--- config.mk ---
export PLATFORM = ihp-sg13g2
export DESIGN_NAME = bmi_issue_stage
export DESIGN_NICKNAME = d
export VERILOG_FILES = /design/src/rtl/bmi_issue_stage.sv
export SDC_FILE = /design/constraint.sdc
export NUM_CORES = 1
export LEC_CHECK = 0
export ABC_AREA = 1
export BUFFER_PORTS_ARGS = -buffer_cell sg13g2_buf_4
export CAP_MARGIN = 25
export CELL_PAD_IN_SITES_DETAIL_PLACEMENT = 1
export CELL_PAD_IN_SITES_GLOBAL_PLACEMENT = 2
export CORE_AREA = 18 18 462 465
export CTS_CLUSTER_DIAMETER = 60
export DETAILED_ROUTE_END_ITERATION = 8
export DIE_AREA = 0 0 480 483
export PLACE_DENSITY_LB_ADDON = 0.1
export SLEW_MARGIN = 20
export SYNTH_ARGS = -nofsm -noshare
export SYNTH_HDL_FRONTEND = slang
export SYNTH_SLANG_ARGS = --single-unit
--- constraint.sdc ---
create_clock -name clk -period 6.3 [get_ports clk]
set_input_delay 0.945 -clock clk [delete_from_list [all_inputs] [get_ports clk]]
set_output_delay 0.945 -clock clk [all_outputs]
set_load 0.02 [all_outputs]
--- src/rtl/bmi_issue_stage.sv ---
// Issue stage for the rotate unit: 2-entry in-order request FIFO, op decode, registered issue.
// Optional BMI_ISSUE_ROTL_EN: ROTL is converted to an equivalent right-rotate; otherwise it is dropped.
module bmi_issue_stage #(
    parameter int unsigned DATA_WIDTH = 256,
    parameter int unsigned SHIFT_BITS = 8
) (
    input  logic                  clk,
    input  logic                  rst,
    input  logic                  in_valid,
    output logic                  in_ready,
    input  logic [1:0]            in_op,
    input  logic [DATA_WIDTH-1:0] in_a,
    input  logic [DATA_WIDTH-1:0] in_shift,
    input  logic                  issue_stall,
    output logic                  rot_enable,
    output logic [DATA_WIDTH-1:0] rot_a,
    output logic [DATA_WIDTH-1:0] rot_shift,
    output logic                  err,
    output logic [1:0]            occupancy
);

    typedef enum logic [1:0] {
        OP_ROTR = 2'b00,
        OP_ROTL = 2'b01,
        OP_PASS = 2'b10,
        OP_RSVD = 2'b11
    } op_e;

    op_e                  op_mem [2];
    logic [DATA_WIDTH-1:0] a_mem  [2];
    logic [SHIFT_BITS-1:0] sh_mem [2];

    logic                  wr_ptr;
    logic                  rd_ptr;
    logic [1:0]            count;
    logic                  push;
    logic                  pop;

    op_e                   head_op;
    logic [DATA_WIDTH-1:0] head_a;
    logic [SHIFT_BITS-1:0] head_shift;
    logic                  issue;
    logic                  illegal;
    logic [SHIFT_BITS-1:0] next_shift;

    logic [SHIFT_BITS-1:0] shift_q;
    logic [DATA_WIDTH-1:0] a_q;
    logic                  enable_q;
    logic                  err_q;

    // Only the low SHIFT_BITS of the shift operand carry meaning.
    logic unused_shift_bits;
    assign unused_shift_bits = ^in_shift[DATA_WIDTH-1:SHIFT_BITS];

    assign in_ready  = (count != 2'd2) && !rst;
    assign push      = in_valid && in_ready;
    // Pop decision uses the pre-edge count, so a fresh entry cannot bypass to issue.
    assign pop       = (count != 2'd0) && !issue_stall;

    assign head_op    = op_mem[rd_ptr];
    assign head_a     = a_mem[rd_ptr];
    assign head_shift = sh_mem[rd_ptr];

    always_comb begin
        issue      = 1'b0;
        illegal    = 1'b0;
        next_shift = head_shift;
        case (head_op)
            OP_ROTR: begin
                issue      = 1'b1;
                next_shift = head_shift;
            end
            OP_PASS: begin
                issue      = 1'b1;
                next_shift = '0;
            end
`ifdef BMI_ISSUE_ROTL_EN
            OP_ROTL: begin
                issue      = 1'b1;
                next_shift = SHIFT_BITS'((32'(DATA_WIDTH) - 32'(head_shift)) % 32'(DATA_WIDTH));
            end
`endif
            default: illegal = 1'b1;
        endcase
    end

    always_ff @(posedge clk) begin
        if (push) begin
            op_mem[wr_ptr] <= op_e'(in_op);
            a_mem[wr_ptr]  <= in_a;
            sh_mem[wr_ptr] <= in_shift[SHIFT_BITS-1:0];
        end
    end

    always_ff @(posedge clk or posedge rst) begin
        if (rst) begin
            wr_ptr <= 1'b0;
            rd_ptr <= 1'b0;
            count  <= 2'd0;
        end else begin
            if (push) wr_ptr <= ~wr_ptr;
            if (pop)  rd_ptr <= ~rd_ptr;
            case ({push, pop})
                2'b10:   count <= count + 2'd1;
                2'b01:   count <= count - 2'd1;
                default: count <= count;
            endcase
        end
    end

    always_ff @(posedge clk or posedge rst) begin
        if (rst) begin
            enable_q <= 1'b0;
            err_q    <= 1'b0;
            a_q      <= '0;
            shift_q  <= '0;
        end else begin
            enable_q <= pop && issue;
            err_q    <= pop && illegal;
            if (pop && issue) begin
                a_q     <= head_a;
                shift_q <= next_shift;
            end
        end
    end

    assign rot_enable = enable_q;
    assign err        = err_q;
    assign rot_a      = a_q;
    assign rot_shift  = DATA_WIDTH'(shift_q);
    assign occupancy  = count;

endmodule
# Yosys cells after proc, flatten, opt, wreduce, memory -nomap -nowiden
# Memory sizes are Yosys's and may differ from the RTL's. A register that Yosys moved wholly into a read port is not among the register bits.
# Index checks and enable logic that the tools add are counted.
# classes
n_eq_ne	4
reduce_logical	11
n_mux	6
n_addsub	2
n_bitwise	2
# ops
operator	n
$mux W8	1
$logic_and A1 B1 Y1	5
$eq A2 B2 Y1 const B	2
$mux W1	4
$pmux W2 S2	1
$reduce_bool A2 Y1	2
$add A2 B1 Y2 const B	1
$eq A2 B1 Y1 const B	1
$logic_not A1 Y1	2
$logic_not A2 Y1	1
$ne A2 B2 Y1 const B	1
$not A1 Y1	2
$reduce_or A2 Y1	1
$sub A2 B1 Y2 const B	1
# word_totals
ram_bits	532
memories	3
ff_bits	14
inputBits	518
# memory_table
memory	words	word_bits	read_ports	rd_clocked_by_memory_dff	write_ports	line_no	source
a_mem	2	256	1	1	1	30	logic [DATA_WIDTH-1:0] a_mem [2];
sh_mem	2	8	1	0	1	31	logic [SHIFT_BITS-1:0] sh_mem [2];
op_mem	2	2	1	0	1	29	op_e op_mem [2];

# Longest topological paths before layout
# Gate-level depths: netlist of run 1.
# depth
depth_word	5
depth_mapped	10

# Worst setup path after synthesis of run 1
# OpenSTA, ideal clock, no wires.
# synth_timing
path_type	input to register
from	input port rst
to	register count[1] (netlist: occupancy[1])
path_slack_ps	406
setup_time_ps	120
t_required_ps	6180
cell_stages	6
t_arrival_ps	5774
path_cell_list	inv_1 > nand3_1 > nand2_1 > nand2b_1 > nand2_1 > nand2_1
# synth_via
elab_chain_len	5
word_cells_on_any_way	7
classes_between	eq/ne (2); mux (1); reduce/logical (4)
# synth_lines
item	line_no	source
from (decl)	8	input logic rst,
$logic_not A1 Y1 (no source line) (*)	--	
$logic_and A1 B1 Y1 (*)	55	assign in_ready = (count != 2'd2) && !rst;
$logic_and A1 B1 Y1 (*)	56	assign push = in_valid && in_ready;
$eq A2 B1 Y1 or $eq A2 B2 Y1 (tied branches)	103	case ({push, pop})
$pmux W2 S2 or $reduce_bool A2 Y1 (tied branches)	--	
to (signal assigned)	104	2'b10: count <= count + 2'd1;
to (signal assigned)	105	2'b01: count <= count - 2'd1;
to (signal assigned)	106	default: count <= count;
to (decl)	35	logic [1:0] count;
# Mark *: on every way between the ends. The rest lies on a longest branch, timed or not.
# A chain may end at the register's enable or synchronous reset.

# Final worst setup path of run 1
# layout_timing
from	input port rst
to	memory a_mem[0][171]
# layout_via
elab_chain_len	5
# layout_lines
item	line_no	source
$logic_not A1 Y1 (no source line)	--	
$logic_and A1 B1 Y1	55	
$logic_and A1 B1 Y1	56	
$mux W1	88	if (push) begin
$mux W1 (implied by the code)	90	a_mem[wr_ptr] <= in_a;
to (decl)	30	
# Every way passes these cells.

==> flow_summary_export.csv, run 1 <==
group,metric,value,unit
status,outcome,"finished with violations",
status,violations,"max-fanout violations",
clock_tree,clk_latency,0.41,ns
global_routing,grt_util_metal3,14.2,%
final_layout,area.growth.synth_to_final,21.7,%
logic_synthesis,ys_seq_area_share,55.8,%
pwr,power_density,269,nW/um2
logic_synthesis,synthTopCellsByCount,"dfrbpq_1 (802), o21ai_1 (790), nand2_1 (560), inv_1 (271), buf_1 (263)",
sta,setup-tns-final,0,ns
setup_path,required,6.58,ns
sta,fin_crit,2.61,ns
floorplan,row_count,118,
logic_synthesis,synthTopCellsByArea,"dfrbpq_1 (56%), o21ai_1 (10%), buf_16 (9.3%)",
setup_path,crit_type,"in2reg",
logic_synthesis,synthMuxAreaShare,0.206,%
logic_synthesis,syn_avg_cell_area,19.0,um2
clock_tree,cts_made_buffers,172,
pwr,p_seq_share,48.1,%
pwr,p_switching,0.00607,W
sta,finalSetupViolations,0,
placed_design,place_ws,3.21,ns
placed_design,hpwl,117,mm
global_routing,grt_pass1_wl,215,mm
drt,drtIter0Drc,844,
clock_tree,htree_levels,5,
logic_synthesis,synth_compound_area_share,15.1,%
sta,fin_ws,3.69,ns
sta,drv_fanout,1,
logic_synthesis,synth_top_area_share,55.8,%
floorplan,dieArea,232000,um2
floorplan,start_util,35.6,%
global_routing,grt.metal4_usage,0,%
drt,vias_per_cell,5.06,
flow_run,cap_violations,0,
global_routing,grt_pass1_vias,29534,
pwr,power_frac_comb,25.2,%
sta,finClkSkew,0.0104,ns
clock_tree,cts.sinks,802,
pwr,p_int,0.0170,W
floorplan,num_io_pins,1035,
final_layout,nets,5623,
global_routing,grt_antenna_before_repair,0,
pwr,switching_share,26.4,%
setup_path,worst-path-max-fanout,8,
global_routing,grt_usage,7.97,%
sta,timing.hold.ws,0.281,ns
drt,via_count,26183,
logic_synthesis,synth_area_leader_cell,"dfrbpq_1",
drt,first_pass_iters,4,
clock_tree,cts.path.max_buffers,4,
final_layout,drive_above_1_share,22.4,%
placed_design,place.gp.congestion,0.558,
logic_synthesis,synth_flop_cell,"dfrbpq_1",
sta,hold_viol,0,
logic_synthesis,ys_ff_latch,802,
clock_tree,cts-hold-fix-buffers,0,
logic_synthesis,synth-xor-area-share,0.0618,%
clock_tree,cts-root-buf,"buf_16",
sta,max_freq,383,MHz
global_routing,grt.busiest_layer,"Metal2",
global_routing,metal2_usage,18.0,%
floorplan,core-area,198000,um2
logic_synthesis,ys_warn_count,1,
setup_path,cp-start-kind,"primary input",
pwr,vdd_drop_max,0.00721,V
drt,ant_nets,0,
sta,maxSlewViolCount,0,
drt,drc,0,
logic_synthesis,synth_comb_area_leader,"buffers and inverters",
logic_synthesis,netlist_area,70500,um2
clock_tree,cts_setup_buffers,0,
logic_synthesis,synth_cell_types,25,
drt,wire_per_inst,28.1,um
pwr,p_clk_share,26.8,%
sta,period_share,41.4,%
logic_synthesis,yosys.area_share.simple,12.9,%
global_routing,grt_max_degree,17,
sta,rsz0062_at_grt,"no",
clock_tree,cts.clk_slew.worst_paths,0.02,ns
floorplan,n_tap_cell,0,
sta,relSlewSlack,88.0,%
hold_path,holdCritPathClass,"reg2reg",
logic_synthesis,yosysMostFrequentCell,"dfrbpq_1",
sta,worstMarginPinSlew,0.302,ns
clock_tree,cts_resized,0,
floorplan,die_y,483,um
final_layout,fillers,13272,
drt,wl,145,mm
setup_path,worstSetupEndpointType,"flip-flop",
final_layout,diodes,0,
placed_design,port_buffers,538,
logic_synthesis,syn_inst,3716,
clock_tree,cts_tree,"done",
floorplan,fp.dieW,480,um
pwr,p_leak,7200,nW
setup_path,crit_arrival,2.89,ns
global_routing,overflow,0,
[kinds of logic after synthesis]
family | count (synthesis)
compound gates | 1047
xor+xnor | 3
buf+inv | 763
flops | 802
mux | 8
other cells | 2
simple gates | 1091
[placed cells by master, fill, tap and decap left out]
cell,n
a21oi_1,46
a21oi_2,211
buf_1,385
buf_16,178
buf_2,1
buf_4,538
buf_8,13
dfrbpq_1,802
inv_1,295
inv_2,25
inv_4,13
mux2_1,8
nand2_1,560
nand2_2,1
nand2b_1,257
nand2b_2,1
nand3_1,11
nor2_1,80
nor2_2,180
nor3_2,1
o21ai_1,790
tiehi,532
tielo,248
xnor2_1,2
xor2_1,1
[flip-flops by register name, summed over array words and instances, names as in the netlist]
register and flops:
a_mem 512, err 1, occupancy 2, op_mem 4
rd_ptr 1, rot_a 256, rot_enable 1, sh_mem 16
shift_q 8, wr_ptr 1
[routing by layer]
| metal | vias up | wire length, um |
|---|---|---|
| Metal5 | - | 0 |
| Metal4 | 0 | 929 |
| Metal3 | 58 | 70400 |
| Metal2 | 11632 | 74000 |
| Metal1 | 14493 | - |
[final timing paths]
path	start	endpoint	slack (ns)	cells after the start
worst max-delay path	rst	a_mem[0][171]	3.69	13
worst min-delay path	a_mem[0][115]	a_mem[0][115]	0.28	2
worst max register to register	rd_ptr	rot_a[139]	3.87	11
worst min register to register	a_mem[0][115]	a_mem[0][115]	0.28	2
max in group asynchronous	rst	rot_a[62]	3.97	7
min in group asynchronous	rst	wr_ptr	0.93	2
[metrics by stage]
stage	total power, W	cell area [um2]	utilization, %	std cells
floorplan	0.0156	76100	-	4494
global placement	0.0170	77000	38.9	4931
detailed placement	0.0171	77000	38.9	4931
CTS	0.0233	85800	43.4	5179
global route	0.0243	85800	43.4	5179
finish	0.0230	85800	43.4	5179
[critical path: stages]
cell,delay [ns]
buf_4,0.09
nor3_2,0.07
nand2b_2,0.07
buf_1,0.18
buf_1,0.22
buf_1,0.25
buf_1,0.21
buf_1,0.20
buf_1,0.18
buf_1,0.17
buf_1,0.18
nand2_1,0.08
o21ai_1,0.04
[layout make-up]
cell class / count / area [um2] / area share (%)
clock inverters: 57 / 403 / 0.470
flip-flops and latches: 802 / 39300 / 45.8
multi-input cells: 2149 / 19900 / 23.2
tie cells: 780 / 5660 / 6.60
repair buffers: 924 / 10600 / 12.4
inverters: 276 / 1530 / 1.78
clock buffers: 191 / 8380 / 9.77
[power groups by stage]
stage / Combinational, W / Clock [W] / Sequential, W
2_1_floorplan: 0.00423 / 0 / 0.0114
5_1_grt: 0.00652 / 0.00648 / 0.0113
4_1_cts: 0.00594 / 0.00626 / 0.0111
3_5_place_dp: 0.00591 / 0 / 0.0111
6_report: 0.00580 / 0.00617 / 0.0111
3_3_place_gp: 0.00584 / 0 / 0.0111
Note: power is estimated with default switching activity, not from simulation.
==> inputs of run 2 (changes only) <==
==> constraint.sdc (replaced) <==
create_clock -name clk -period 2.5 [get_ports clk]
set_input_delay 0.375 -clock clk [delete_from_list [all_inputs] [get_ports clk]]
set_output_delay 0.375 -clock clk [all_outputs]
set_load 0.02 [all_outputs]
==> flow_summary_export.csv, run 2 (same netlist as run 1, synthesis figures left out) <==
group,metric,value,unit
final_layout,fillers,13241,
clock_tree,cts.clk_slew.worst_paths,0.02,ns
global_routing,grt_pass1_wl,218,mm
setup_path,cp-start-kind,"flip-flop",
status,violations,"max-fanout violations",
placed_design,dpl_cell_area,77800,um2
placed_design,port_buffers,538,
clock_tree,cts_made_buffers,173,
sta,rsz0062_at_grt,"no",
clock_tree,cts-hold-fix-buffers,0,
drt,drtIter0Drc,779,
drt,via_count,26473,
clock_tree,cts_setup_buffers,0,
floorplan,num_io_pins,1035,
global_routing,grt_max_degree,17,
global_routing,grt_antenna_before_repair,0,
final_layout,largest_reg_flops,512,
drt,ant_nets,0,
floorplan,core-area,198000,um2
final_layout,nets,5688,
clock_tree,htree_levels,5,
setup_path,rr_worst_depth,11,
sta,fin_crit,2.05,ns
sta,finalSetupViolations,0,
global_routing,overflow,0,
setup_path,crit_arrival,2.34,ns
sta,timing.hold.ws,0.156,ns
final_layout,regMostFlops,"a_mem",
floorplan,start_util,35.6,%
final_layout,diodes,0,
sta,setup-tns-final,0,ns
placed_design,place.gp.congestion,0.563,
sta,worstMarginPinSlew,0.414,ns
floorplan,n_tap_cell,0,
sta,hold_viol,0,
sta,maxSlewViolCount,0,
drt,drc,0,
sta,max_freq,488,MHz
clock_tree,cts-root-buf,"buf_16",
pwr,p_leak,7170,nW
final_layout,final_cell_mix,"dfrbpq_1 (802), o21ai_1 (790), nand2_1 (560), buf_4 (547), tiehi (532)",
final_layout,final_common_cell,"dfrbpq_1",
setup_path,worst-path-max-fanout,8,
final_layout,area.growth.synth_to_final,23.1,%
drt,wl,148,mm
final_layout,fin_area,86800,um2
clock_tree,cts.path.max_buffers,4,
setup_path,required,2.79,ns
floorplan,fp.dieW,480,um
status,outcome,"finished with violations",
hold_path,holdCritPathClass,"in2reg",
clock_tree,cts.sinks,802,
setup_path,crit_type,"reg2reg",
final_layout,drive_above_1_share,23.4,%
sta,period_share,82.0,%
pwr,power_density,677,nW/um2
clock_tree,cts_resized,0,
pwr,vdd_drop_max,0.0173,V
floorplan,row_count,118,
drt,wire_per_inst,28.1,um
drt,first_pass_iters,4,
floorplan,die_y,483,um
drt,vias_per_cell,5.05,
clock_tree,clk_latency,0.41,ns
flow_run,cap_violations,0,
setup_path,worstSetupEndpointType,"flip-flop",
global_routing,grt_pass1_vias,29840,
global_routing,grt_usage,8.12,%
floorplan,dieArea,232000,um2
sta,finClkSkew,0.0106,ns
clock_tree,cts_tree,"done",
placed_design,hpwl,119,mm
sta,drv_fanout,1,
sta,relSlewSlack,83.5,%
hold_path,hold_path_depth,3,
-- run 2: cell count changes in the layout (fill, tap and decap cells not counted) --
cell	previous run	this run
inv_1	295	292
buf_2	1	38
inv_4	13	8
buf_8	13	32
inv_2	25	27
buf_1	385	390
buf_16	178	180
buf_4	538	547
-- run 2: area by class of cell --
type	instances	area, um2	share of cell area, %
flip-flops and latches	802	39300	45.3
multi-input cells	2149	19900	22.9
repair buffers	988	11400	13.2
clock buffers	199	8610	9.93
tie cells	780	5660	6.52
inverters	276	1530	1.76
clock inverters	51	341	0.393
-- run 2: per-layer routing --
layer | GRT usage [%] | vias to the layer above | wire length [um] | part of all wire [%]
Metal5 | 0 | - | 0 | 0
Metal1 | - | 14633 | - | -
Metal3 | 13.9 | 81 | 69000 | 47
Metal2 | 18.9 | 11759 | 76900 | 52
Metal4 | 0.0655 | 0 | 1620 | 1.1
-- run 2: power by group --
part | switching [W] | internal, W | total [W]
registers | 0.00219 | 0.0257 | 0.0279
logic | 0.00852 | 0.00646 | 0.0150
clock network | 0.00471 | 0.0111 | 0.0158
total | 0.0154 | 0.0433 | 0.0587
-- run 2: stage by stage --
stage | cells | util [%] | total power, W | setup WS (ns)
final | 5245 | 43.9 | 0.0587 | 0.451
after global routing | 5245 | 43.9 | 0.0619 | 0.179
after CTS | 5245 | 43.9 | 0.0594 | 0.316
after detailed placement | 4995 | 39.3 | 0.0434 | 0.210
after global placement | 4993 | 39.3 | 0.0431 | 0.615
after floorplan | 4494 | - | 0.0392 | 0.457
-- run 2: final timing paths --
check	endpoint	slack, ns	startpoint
max in group asynchronous	rot_a[183]	1.48	rst
max reg2reg	rot_a[36]	0.45	occupancy[0]
max	rot_a[36]	0.45	occupancy[0]
min in group asynchronous	occupancy[1]	0.28	rst
min	a_mem[1][106]	0.16	in_a[106]
min reg2reg	a_mem[0][186]	0.28	a_mem[0][186]
-- run 2: critical path: stages (launching register included) --
cell,delay [ns]
dfrbpq_1,0.27
inv_4,0.05
a21oi_2,0.12
inv_4,0.06
nor2_2,0.33
buf_8,0.21
buf_8,0.08
buf_1,0.18
buf_1,0.23
buf_1,0.26
nor2_2,0.08
a21oi_2,0.06
==> inputs of run 3 (changes only) <==
--- a/config.mk
+++ b/config.mk
@@ -10,10 +10,10 @@
 export CAP_MARGIN = 25
 export CELL_PAD_IN_SITES_DETAIL_PLACEMENT = 1
 export CELL_PAD_IN_SITES_GLOBAL_PLACEMENT = 2
-export CORE_AREA = 18 18 462 465
+export CORE_AREA = 18 18 482 485
 export CTS_CLUSTER_DIAMETER = 60
 export DETAILED_ROUTE_END_ITERATION = 8
-export DIE_AREA = 0 0 480 483
+export DIE_AREA = 0 0 500 503
 export PLACE_DENSITY_LB_ADDON = 0.1
 export SLEW_MARGIN = 20
 export SYNTH_ARGS = -nofsm -noshare
==> constraint.sdc (replaced) <==
create_clock -name clk -period 1.7 [get_ports clk]
set_input_delay 0.255 -clock clk [delete_from_list [all_inputs] [get_ports clk]]
set_output_delay 0.255 -clock clk [all_outputs]
set_load 0.02 [all_outputs]
==> flow_summary_export.csv, run 3 (same netlist as run 1, synthesis figures left out) <==
group,metric,value,unit
global_routing,grt_max_degree,17,
sta,finalSetupViolations,0,
global_routing,grt_usage,7.76,%
drt,dr_wl_metal4,650,um
sta,max_freq,662,MHz
floorplan,start_util,32.7,%
drt,wire_per_inst,27.8,um
setup_path,r2r-end,"a_mem[1][121]",
final_layout,drive_above_1_share,23.6,%
clock_tree,cts.clk_slew.worst_paths,0.02,ns
final_layout,largest_reg_flops,512,
floorplan,core-area,216000,um2
clock_tree,clk_latency,0.41,ns
sta,worstMarginPinSlew,0.296,ns
clock_tree,cts-root-buf,"buf_16",
pwr,power_density,949,nW/um2
placed_design,dp.cells,5014,
drt,wl,154,mm
status,violations,"max-fanout violations",
setup_path,crit_type,"in2reg",
final_layout,final_common_cell,"dfrbpq_1",
setup_path,required,1.97,ns
sta,hold_viol,0,
clock_tree,htree_levels,5,
clock_tree,cts.path.max_buffers,4,
setup_path,worst-path-max-fanout,8,
drt,ant_nets,0,
clock_tree,cts_resized,0,
hold_path,hold_path_end,"a_mem[1][17]",
sta,period_share,88.9,%
final_layout,regMostFlops,"a_mem",
sta,relSlewSlack,88.2,%
sta,rsz0062_at_grt,"no",
drt,first_pass_iters,6,
pwr,vdd_drop_max,0.0237,V
final_layout,multiInputGateArea,19900,um2
global_routing,grt_pass1_wl,227,mm
final_layout,area.growth.synth_to_final,30.2,%
global_routing,grt_antenna_before_repair,1,
setup_path,crit_slowest_cell,"dlygate4sd3_1",
setup_path,cp-start-kind,"primary input",
floorplan,die_y,503,um
clock_tree,cts_tree,"done",
drt,via_count,27399,
floorplan,num_io_pins,1035,
drt,drtIter0Drc,842,
setup_path,crit_arrival,1.78,ns
drt,metal3_length,73.6,mm
drt,wl_metal2,79.7,mm
final_layout,nets,5978,
setup_path,rr_worst_depth,8,
setup_path,crit_path_max_incr_delay,0.41,ns
placed_design,place.gp.congestion,0.557,
sta,drv_fanout,1,
final_layout,instances_no_fill,5534,
setup_path,r2r_setup_slack,0.30,ns
final_layout,ff_latch_area,39300,um2
final_layout,fillers,14451,
placed_design,port_buffers,538,
hold_path,min_from,"in_a[17]",
final_layout,final_cell_mix,"dfrbpq_1 (802), o21ai_1 (790), buf_4 (576), nand2_1 (560), tiehi (532)",
sta,maxSlewViolCount,0,
pwr,p_total,0.0871,W
global_routing,grt_pass1_vias,31042,
final_layout,diodes,0,
floorplan,dieArea,252000,um2
drt,drc,0,
hold_path,hold_path_depth,3,
sta,finClkSkew,0.0139,ns
sta,fin_crit,1.51,ns
setup_path,worstSetupEndpointType,"flip-flop",
sta,setup-tns-final,0,ns
flow_run,cap_violations,0,
setup_path,r2r-start,"occupancy[0]",
hold_path,holdCritPathClass,"in2reg",
status,outcome,"finished with violations",
clock_tree,cts_made_buffers,175,
sta,timing.hold.ws,0.113,ns
global_routing,overflow,0,
setup_path,worstSetupStartpoint,"in_valid",
floorplan,n_tap_cell,0,
drt,vias_per_cell,4.95,
placed_design,hpwl,122,mm
pwr,p_leak,8030,nW
setup_path,crit_chain,"dlygate4sd3_1 > buf_4 > inv_1 > nor3_2 > nand2_2 > buf_4 > buf_2 > buf_1 > buf_1 > o21ai_1",
floorplan,row_count,123,
clock_tree,cts.sinks,802,
floorplan,fp.dieW,500,um
[run 3: changes by cell type in the layout (fill, tap and decap cells not counted)]
cell and change:
dlygate4sd3_1 +267, buf_4 +29, buf_2 +46, buf_8 +11, buf_16 -1, inv_1 +9, inv_8 +1, inv_2 -6
buf_1 -68, inv_4 +1
[run 3: layout make-up]
cell class,instances,area share [%]
Tie cell,780,6.17
Timing Repair Buffer,1276,17.9
Multi-Input combinational cell,2149,21.7
Clock buffer,195,9.26
Sequential cell,802,42.8
Inverter,276,1.68
Clock inverter,56,0.402
[run 3: power by group]
| group | total, W | switching [W] | internal (W) |
|---|---|---|---|
| combinational | 0.0229 | 0.0127 | 0.0102 |
| clock | 0.0231 | 0.00698 | 0.0161 |
| sequential | 0.0411 | 0.00322 | 0.0379 |
| total | 0.0871 | 0.0229 | 0.0642 |
[run 3: critical path, delay by kind of cell]
kind | cells | cell delay [ns]
buffers and inverters | 7 | 1.14
AND/OR/NAND/NOR | 2 | 0.26
AO/OA/AOI/OAI | 1 | 0.13
[run 3: what timing repair did]
item | CTS | global route
endpoints found under the setup margin | 0 | 8
hold buffers | 266 | 1
hold endpoints to repair | 529 | 1
setup buffers | 0 | 2
[run 3: per-layer routing]
metal / track usage (%) / up-vias / share of wire [%]
Metal4: 0 / 2 / 0.42
Metal2: 17.7 / 12115 / 52
Metal5: 0 / - / 0.0045
Metal1: - / 15236 / -
Metal3: 13.7 / 46 / 48
[run 3: how the worst max path moves through the flow]
stage / end / slack, ns
2_1_floorplan: occupancy[1] / 0.35
3_3_place_gp: a_mem[0][143] / 0.22
3_5_place_dp: a_mem[0][227] / 0.01
4_1_cts: a_mem[0][227] / 0.07
5_1_grt: rot_a[224] / 0.13
6_report: a_mem[1][121] / 0.19
[run 3: metrics by stage]
step	worst slack, ns	area [um2]	utilization [%]
global route	0.127	91700	42.5
global placement	0.217	78500	36.4
CTS	0.0661	91700	42.5
detailed placement	0.0107	78500	36.4
floorplan	0.352	76100	-
finish	0.189	91700	42.5
